==> config.mk <==
export PLATFORM = ihp-sg13g2
export DESIGN_NAME = spad_ctrl
export DESIGN_NICKNAME = d
export VERILOG_FILES = /design/src/rtl/spad_ctrl.sv
export SDC_FILE = /design/constraint.sdc
export NUM_CORES = 1
export LEC_CHECK = 0
export BUFFER_PORTS_ARGS = -buffer_cell sg13g2_buf_2
export CORE_MARGIN = 35
export CORE_UTILIZATION = 57
export DETAILED_ROUTE_END_ITERATION = 10
export GPL_TIMING_DRIVEN = 0
export PLACE_DENSITY = 0.87
export SLEW_MARGIN = 20
export SYNTH_ARGS = -nofsm -noshare
export SYNTH_HDL_FRONTEND = slang
export SYNTH_SLANG_ARGS = --single-unit
==> constraint.sdc <==
create_clock -name clk_h -period 3.2 [get_ports clk_h]
set_input_delay 0.32 -clock clk_h [delete_from_list [all_inputs] [get_ports clk_h]]
set_output_delay 0.32 -clock clk_h [all_outputs]
set_load 0.005 [all_outputs]
==> src/rtl/spad_ctrl.sv <==
// spad_ctrl: scratchpad sequencer/arbiter for microcode, block-read and maintenance access with registered array controls
module spad_ctrl (
  input  logic       clk_h,
  input  logic       reset_l,
  input  logic       uc_req_h,
  input  logic       uc_wr_h,
  input  logic [1:0] uc_bank_h,
  input  logic [3:0] uc_addr_h,
  input  logic [1:0] uc_size_h,
  input  logic       blk_start_h,
  input  logic [1:0] blk_bank_h,
  input  logic [3:0] blk_addr_h,
  input  logic [3:0] blk_cnt_h,
  output logic       uc_busy_h,
  output logic       blk_valid_h,
  output logic       blk_last_h,
  input  logic       mnt_req_h,
  input  logic       mnt_wr_h,
  input  logic [1:0] mnt_bank_h,
  input  logic [3:0] mnt_addr_h,
  output logic       mnt_ack_h,
  output logic       wsel_mnt_h,
  output logic [3:0] rspa_h,
  output logic       rcs_tmp_l,
  output logic       rcs_gpr_l,
  output logic       rcs_ipr_l,
  output logic [3:0] spw_l
);
  typedef enum logic [2:0] {IDLE, RD, WR_SU, WR_ST, BLK, MRD, MWR_SU, MWR_ST} state_t;
  state_t st, st_n;
  logic [3:0] a_n, m, m_n, c, c_n;
  logic [1:0] b, b_n;
  logic cs, strobe;
  // Next-state values drive both the state and the registered array controls.
  always_comb begin
    st_n = st;
    a_n = rspa_h;
    b_n = b;
    m_n = m;
    c_n = c;
    case (st)
      IDLE:
        if (blk_start_h) begin
          st_n = BLK;
          a_n = blk_addr_h;
          b_n = blk_bank_h;
          c_n = blk_cnt_h;
        end else if (uc_req_h) begin
          st_n = uc_wr_h ? WR_SU : RD;
          a_n = uc_addr_h;
          b_n = uc_bank_h;
          m_n = uc_size_h == 2'b00 ? 4'b0001 : uc_size_h == 2'b01 ? 4'b0011 : 4'b1111;
        end else if (mnt_req_h) begin
          st_n = mnt_wr_h ? MWR_SU : MRD;
          a_n = mnt_addr_h;
          b_n = mnt_bank_h;
          m_n = 4'b1111;
        end
      WR_SU:  st_n = WR_ST;
      MWR_SU: st_n = MWR_ST;
      BLK:
        if (c == 4'd0) st_n = IDLE;
        else begin
          c_n = c - 4'd1;
          a_n = rspa_h + 4'd1;
        end
      default: st_n = IDLE;
    endcase
    cs = st_n != IDLE;
    strobe = st_n == WR_ST || st_n == MWR_ST;
  end
  always_ff @(posedge clk_h) begin
    if (!reset_l) begin
      st <= IDLE;
      rspa_h <= 4'd0;
      b <= 2'd0;
      m <= 4'd0;
      c <= 4'd0;
      rcs_tmp_l <= 1'b1;
      rcs_gpr_l <= 1'b1;
      rcs_ipr_l <= 1'b1;
      spw_l <= 4'hF;
      uc_busy_h <= 1'b0;
      blk_valid_h <= 1'b0;
      blk_last_h <= 1'b0;
      mnt_ack_h <= 1'b0;
      wsel_mnt_h <= 1'b0;
    end else begin
      st <= st_n;
      rspa_h <= a_n;
      b <= b_n;
      m <= m_n;
      c <= c_n;
      rcs_tmp_l <= !(cs && b_n == 2'd0);
      rcs_gpr_l <= !(cs && b_n == 2'd1);
      rcs_ipr_l <= !(cs && b_n == 2'd2);
      spw_l <= strobe ? ~m_n : 4'hF;
      uc_busy_h <= cs;
      blk_valid_h <= st_n == BLK;
      blk_last_h <= st_n == BLK && c_n == 4'd0;
      mnt_ack_h <= st_n == MRD || st_n == MWR_ST;
      wsel_mnt_h <= st_n == MWR_SU || st_n == MWR_ST;
    end
  end
endmodule

# Word level (Yosys, flattened, before mapping)
# Cells that the tools add are included.
[totals]
in_bits = 31
ff_bits = 29
elab_cells = 74
output_inout_bits = 16
[classes]
eq_ne = 13
reduce_logical = 19
bitwise = 1
n_addsub = 2
n_mux = 25
[op_table]
columns = ["op", "count"]
rows = [
  ["4-bit two-way mux", 12],
  ["3-bit equality test, second input constant", 6],
  ["4-bit one-hot mux with 2 select lines", 2],
  ["2-bit two-way mux", 6],
  ["3-bit two-way mux", 4],
  ["3-bit one-hot mux with 4 select lines", 1],
  ["4-bit logical NOT", 2],
  ["3-bit by 2-bit equality test with 1-bit output, second input constant", 2],
  ["4-bit by 1-bit adder with 4-bit output, second input constant", 1],
  ["2-bit by 1-bit equality test with 1-bit output, second input constant", 2],
  ["1-bit logical AND", 4],
  ["2-bit logical NOT", 2],
  ["4-bit inequality test, second input constant", 1],
  ["4-bit inverter", 1],
  ["4-bit by 1-bit subtractor with 4-bit output, second input constant", 1],
  ["1-bit logical NOT", 3],
  ["3-bit logical NOT", 1],
  ["1-bit logical OR", 3],
  ["3-bit AND reduction", 1],
  ["3-bit nonzero test", 1],
  ["2-bit equality test, second input constant", 1],
  ["2-bit inequality test, second input constant", 1],
  ["2-bit AND reduction", 1],
  ["2-bit nonzero test", 1],
]

# Depth between registers and ports, before layout
# Gate-level depths: netlist (run 1).
[depth]
depth_word = 8
depth_mapped = 7
mapped_depth_nobuf = 6

# Least setup slack after synthesis (run 1)
# OpenSTA, ideal clock, no wires.
[synth_path]
kind = "reg-to-reg"
start = "register st[1]"
end = "register rspa_h[0]"
stages_incl_launch_ff = 7
arrival_time_ps = 958
n_path_buf = 1
setup_slack_ps = 2117
t_required_ps = 3076
cell_sequence = "dfrbpq_1 buf_16 nor2_2 nand2_2 o21ai_1 mux2_1 a21oi_1"
[synth_via]
elab_chain_len = 3
[synth_lines]
columns = ["item", "line", "rtl"]
rows = [
  ["start: declaration", "30", "state_t st, st_n;"],
  ["start signal: assignment", "89", "st <= st_n;"],
  ["3-bit equality test or 3-bit logical NOT (tied branches)", "41", "case (st)"],
  ["2-bit inequality test (no source line), or another cell as far along", "-", ""],
  ["3-bit AND reduction (no source line)", "-", ""],
  ["end signal: assignment", "90", "rspa_h <= a_n;"],
  ["end: declaration", "23", "output logic [3:0] rspa_h,"],
]
# Parallel ways exist; a longest one is shown, timed or not.
# A chain may end at the register's enable or synchronous reset.

# Worst setup path after layout (run 1)
# Ends and elaborated chain as after synthesis.

==> results of run 1 <==
-- metal layers --
metal,GRT usage [%],vias up
Metal4,0,0
Metal2,10.37,678
Metal5,0,-
Metal3,8.324,37
Metal1,-,793
-- state kept, by name, summed over array words and instances (netlist names) --
| register | count |
|---|---|
| rcs_gpr_l | 1 |
| rcs_ipr_l | 1 |
| spw_l | 4 |
| m | 4 |
| uc_busy_h | 1 |
| mnt_ack_h | 1 |
| st | 3 |
| c | 4 |
| wsel_mnt_h | 1 |
| b | 2 |
| blk_valid_h | 1 |
| rcs_tmp_l | 1 |
| blk_last_h | 1 |
| rspa_h | 4 |
-- cells in the mapped netlist --
| library cell | instances | area [um^2] |
|---|---|---|
| nand2_2 | 2 | 21.77 |
| buf_8 | 1 | 23.59 |
| nor2b_1 | 2 | 18.14 |
| o21ai_1 | 16 | 145.2 |
| and2_1 | 5 | 45.36 |
| nor4_1 | 3 | 32.66 |
| or2_1 | 1 | 9.072 |
| tiehi | 1 | 7.258 |
| nor2_2 | 1 | 10.89 |
| or2_2 | 1 | 10.89 |
| buf_4 | 1 | 14.52 |
| buf_2 | 1 | 9.072 |
| nand2b_1 | 10 | 90.72 |
| inv_1 | 8 | 43.55 |
| mux2_1 | 5 | 90.72 |
| buf_1 | 2 | 14.52 |
| or4_1 | 1 | 14.52 |
| a22oi_1 | 2 | 21.70 |
| a221oi_1 | 4 | 58.06 |
| nand2_1 | 18 | 130.6 |
| nor3_2 | 2 | 32.66 |
| nand4_1 | 9 | 97.98 |
| inv_2 | 1 | 7.258 |
| buf_16 | 1 | 45.36 |
| dfrbpq_1 | 29 | 1421 |
| nor2_1 | 14 | 101.6 |
| nor3_1 | 9 | 81.65 |
| nand3b_1 | 1 | 12.70 |
| a21o_1 | 3 | 38.10 |
| or3_2 | 1 | 14.52 |
| nand3_1 | 8 | 72.58 |
| a21oi_1 | 10 | 90.72 |
-- worst min path at each step --
stage | startpoint | slack (ns) | cells after the start | end
2_1_floorplan | m[2] | 0.26 | 1 | spw_l[2]
3_3_place_gp | m[3] | 0.27 | 1 | spw_l[3]
3_5_place_dp | m[2] | 0.27 | 1 | spw_l[2]
4_1_cts | m[2] | 0.28 | 1 | spw_l[2]
5_1_grt | m[2] | 0.29 | 1 | spw_l[2]
6_report | m[2] | 0.28 | 1 | spw_l[2]
-- logic make-up (layout without fill, tap and decap cells) --
group / count (synthesis) / after routing / synth area share, %
AO/OA/AOI/OAI: 35 / 35 / 12.51
other: 1 / 29 / 0.2566
buffers and inverters: 15 / 79 / 5.581
multiplexers: 5 / 5 / 3.207
flip-flops: 29 / 29 / 50.23
AND/OR/NAND/NOR: 88 / 88 / 28.22
-- worst max-delay path, stage by stage, from the launching register on --
cell,delay (ns)
dfrbpq_1,0.22
buf_16,0.09
buf_1,0.14
nor2_2,0.14
nand2_2,0.13
o21ai_1,0.32
mux2_1,0.23
a21oi_1,0.06
-- metrics by stage --
| stage | util [%] | instances | hold WS (ns) | power, mW |
|---|---|---|---|---|
| floorplan | - | 201 | 0.2588 | 0.6640 |
| global placement | 76.39 | 246 | 0.2671 | 0.7194 |
| detailed placement | 77.52 | 253 | 0.2708 | 0.7317 |
| CTS | 80.78 | 265 | 0.2841 | 0.9266 |
| global route | 80.78 | 265 | 0.2929 | 0.9591 |
| finish | 80.78 | 265 | 0.2824 | 0.9218 |
-- power breakdown --
part	internal, mW	switching, mW
combinational	0.0771	0.0981
clock	0.105	0.0879
sequential	0.536	0.0175
-- area by class of cell --
cell class                      count  area share, %
Sequential cell                    29          39.05
Multi-Input combinational cell    128          34.16
Timing Repair Buffer               52          12.62
Tie cell                           29          5.786
Clock buffer                        9          3.591
Buffer                              6          2.943
Inverter                            9          1.397
Clock inverter                      3         0.4489
==> run summary, run 1 <==
Status -> finished, final reports clean
Synthesis-to-layout area growth -> 28.61%
Site Rows -> 17
GR Overflow Total -> 0
Wl on Metal2 -> 3344 um
Seq cells post-synth -> 29
Synthesized area -> 2829 um^2
Mapped Avg Cell Area -> 16.35 um^2
CTS buffer count -> 9
R2r setup slk -> 1.76 ns
Routed length per instance -> 25.91 um
# setup viols final -> 0
Register area -> 1421 um^2
DP Area -> 3491 um^2
Part of the cycle the worst path needs -> 45.15%
Final Hold Vio Count -> 0
CP Class -> flop to flop
Core Region -> 4503 um^2
Static Leak -> 76.75 nW
Reg clk slew, reported paths -> 0.04 ns
Final Wtd Congestion -> 0.5620
Height of the die -> 140.4 um
Setup WS post-layout -> 1.755 ns
Pin count of the biggest net entering global routing -> 9
Ys Warns -> 1
DR top layer -> Metal4
Setup repair after global routing missed its margin -> no
# port buffers -> 45
Final cell area excluding filler cells -> 3638 um^2
DR pass1 iterations -> 4
Total negative slack -> 0 ns
Initial antenna violation count -> 0
Max cap viols -> 0
Worst-case vdd ir drop -> 2.743 mV
RR Startpoint -> st[1]
Diodes inserted -> 0
Final wirelength -> 6866 um
Required time of the critical path -> 3.29 ns
Metal4 routed WL -> 168 um
Initial Utilization -> 62.81%
CTS root buf -> buf_4
CTS sink cnt -> 29
Filler cell count -> 190
DRT iter0 DRCs -> 98
Clk Latency, worst-skew pair -> 0.22 ns
Max-slew violation count -> 0
CTS Hold Bufs -> 0
Worst Clk Skew -> 0.009852 ns
CP Launch Type -> flop
Via Count -> 1,508
Final net count -> 295
TritonCTS clock tree -> done
Pre-CTS setup slack -> 1.761 ns
Max-slew headroom -> 85.71%
Via density -> 5.691
Routed Antenna Nets -> 0
Post-DP HPWL -> 5800 um
Cell variety after synth -> 32
Gr usage total -> 4.628%
Most frequent cells in the layout -> buf_2, dfrbpq_1, tiehi, nand2_1, o21ai_1
Max Fclk -> 692.2 MHz
Io pins -> 47
First-pass GRT wire length -> 10,010 um
Min Tclk post-route -> 1.445 ns
Worst hold path type -> flop to flop
Slew @ Worst Pin -> 0.3582 ns
Setup bufs post-CTS -> 0
Crit path capture type -> flop
Tap cells -> 0
Die X -> 140.4 um
Reg2Reg Capture Point -> rspa_h[0]
Number of global-route vias before repair -> 1,508
CP Data Arrival Time -> 1.54 ns
Most common cell after layout, fill and taps aside -> buf_2
Post-CTS sizing -> 0
Layout cell share with drive strength beyond 1 -> 24.91%
R2R depth -> 7
DRC viols -> 0
Metal3 Wirelength -> 3353 um
H-tree depth -> 3
Cell count after synthesis -> 173
Pwr/cell area -> 253.4 nW/um^2
Sequential share of the synthesized area -> 50.23%
Setup crit end -> rspa_h[0]
Crit path launch -> st[1]
Max-fanout violation count -> 0
Worst Path Max Fanout -> 8
Clk buf depth -> 2
Die area -> 19,720 um^2
Multi-input logic area -> 1243 um^2
Power figures use the tool's default switching activity.
==> run 2: changes to the inputs <==
Settings changed: ABC_AREA set to 1, CORE_UTILIZATION 57 to 48, PLACE_DENSITY 0.87 to 0.78.
Clock period 3.2 ns to 1.27 ns, I/O delays scaled along.
==> run summary, run 2 <==
Status -> finished, final reports clean
Height of the die -> 146.5 um
Max-slew headroom -> 91.62%
Final cell area excluding filler cells -> 3642 um^2
Wl on Metal2 -> 3544 um
Max cap viols -> 0
Clk buf depth -> 2
Compound-gate portion of the synthesized area -> 10.71%
Final Power -> 2.325 mW
Worst Path Max Fanout -> 5
P_int -> 1.809 mW
Most common cell after layout, fill and taps aside -> buf_2
Xor and xnor area share after synthesis -> 1.032%
Static Leak -> 131.7 nW
Post-Place Cells -> 276
Max-fanout violation count -> 0
GR Overflow Total -> 0
Most used flip-flop cell after synthesis -> dfrbpq_1
Slew @ Worst Pin -> 0.2100 ns
Slowest cell on crit path -> dfrbpq_1
Cell count after synthesis -> 199
Synth top area share -> 50.52%
Combinational Power Share -> 19.4%
Clock share of power -> 20.6%
Part of the cycle the worst path needs -> 90.63%
Final hold slack -> 0.09167 ns
CTS buffer count -> 9
Routed Antenna Nets -> 0
H-tree depth -> 3
Reg power frac -> 60.0%
Via Count -> 1,426
Pin count of the biggest net entering global routing -> 9
Min Tclk post-route -> 1.151 ns
Io pins -> 47
CTS Hold Bufs -> 0
DP Area -> 3455 um^2
Via density -> 4.884
Tap cells -> 0
Final Wtd Congestion -> 0.5223
Site Rows -> 19
Worst Clk Skew -> 0.003329 ns
Metal3 Wirelength -> 2698 um
Max-slew violation count -> 0
Metal4 routed WL -> 197 um
CTS root buf -> buf_4
Final cell count without fillers -> 292
Layout cell share with drive strength beyond 1 -> 24.32%
First-pass GRT wire length -> 9763 um
Initial Utilization -> 51.31%
Core Region -> 5481 um^2
Final Util -> 66.44%
Count leader, synth -> nand2_1
DRC viols -> 0
P_sw -> 0.5166 mW
Pwr/cell area -> 638.6 nW/um^2
Worst path cell trace -> nor2_1, nand3_1, nand2_2, nand2_1, inv_1, nand3_1, and2_1
Max Fclk -> 868.8 MHz
Sw Ratio -> 22.22%
Simple-Gate Fraction of Synth Area -> 31.68%
CP Class -> flop to flop
Synthesized area -> 2812 um^2
Clk Latency, worst-skew pair -> 0.21 ns
CP Data Arrival Time -> 1.25 ns
Post-DP HPWL -> 5385 um
Synth area leader -> dfrbpq_1
Post-synth top cells -> nand2_1, dfrbpq_1, nor2_1
CTS sink cnt -> 29
Final wirelength -> 6440 um
Sequential share of the synthesized area -> 50.52%
Required time of the critical path -> 1.37 ns
Most used cell, CP -> nand3_1
Crit path capture type -> flop
Number of global-route vias before repair -> 1,443
TritonCTS clock tree -> done
Diodes inserted -> 0
Post-synthesis mux area share -> 0%
Die area -> 21,480 um^2
Final Hold Vio Count -> 0
Ys Warns -> 1
Synth area leaders -> dfrbpq_1, nand2_1, nor2_1, inv_1, o21ai_1
Seq cells post-synth -> 29
Worst hold path type -> input port to flop
Worst-case vdd ir drop -> 5.676 mV
Filler cell count -> 300
Final net count -> 322
Initial antenna violation count -> 0
# setup viols final -> 0
Routed length per instance -> 22.05 um
CP Launch Type -> flop
Synthesis-to-layout area growth -> 29.48%
DR pass1 iterations -> 4
Reg clk slew, reported paths -> 0.04 ns
Cell variety after synth -> 23
DRT iter0 DRCs -> 86
Die X -> 146.5 um
Gr usage total -> 4.152%
Largest family of logic cells by synthesized area -> simple AND/OR/NAND/NOR gates
R2r setup slk -> 0.12 ns
# port buffers -> 46
Mapped Avg Cell Area -> 14.13 um^2
Most frequent cells in the layout -> buf_2, nand2_1, nor2_1, dfrbpq_1, tiehi
Max incr delay on CP -> 0.21 ns
## run 2: layer usage
metal / part of all wire, % / global-route usage [%]
Metal2: 55 / 10.80
Metal5: 0 / 0
Metal4: 3.1 / 0
Metal3: 42 / 6.273
## run 2: power by group through the flow
stage | combinational, mW | clock (mW) | sequential, mW
global route | 0.514 | 0.534 | 1.40
floorplan | 0.279 | 0 | 1.40
detailed placement | 0.437 | 0 | 1.41
CTS | 0.440 | 0.497 | 1.39
finish | 0.451 | 0.480 | 1.39
global placement | 0.425 | 0 | 1.40
## run 2: area by class of cell
| cell class | count | area, um^2 | share of cell area, % |
|---|---|---|---|
| buffer | 1 | 14.52 | 0.3986 |
| clock buffer | 9 | 130.6 | 3.587 |
| clock inverter | 3 | 16.33 | 0.4484 |
| inverter | 26 | 148.8 | 4.086 |
| multi-input combinational | 142 | 1225 | 33.63 |
| sequential | 29 | 1421 | 39.01 |
| tie | 29 | 210.5 | 5.780 |
| timing repair buffer | 53 | 475.4 | 13.05 |
## run 2: critical path, delay by kind of cell (launching register included)
family,cells,cell delay [ns]
flip-flops,1,0.21
buffers and inverters,1,0.05
AND/OR/NAND/NOR,6,0.77
## run 2: worst paths after layout
check	start	to	cells past startpoint
max	c[0]	uc_busy_h	7
min	reset_l	st[2]	3
max reg2reg	c[0]	uc_busy_h	7
min reg2reg	m[0]	m[0]	2
## run 2: logic make-up after synthesis
| group | after synthesis |
|---|---|
| AOI/OAI and AO/OA | 31 |
| xor gates and xnor gates | 2 |
| buffers and inverters | 27 |
| DFF | 29 |
| other | 1 |
| and+or+nand+nor | 109 |
## run 2: through the flow
stage | setup WS, ns | TNS [ns]
floorplan | 0.2925 | 0
global placement | 0.1041 | 0
detailed placement | 0.08507 | 0
CTS | 0.07297 | 0
global route | -0.003976 | -0.003976
finish | 0.1190 | 0
## run 2: timing repair
| action | CTS | global route |
|---|---|---|
| endpoints found under the hold margin | 0 | 0 |
| gates resized for setup | 0 | 1 |
| setup buffers | 0 | 4 |
| setup endpoints to repair | 0 | 5 |
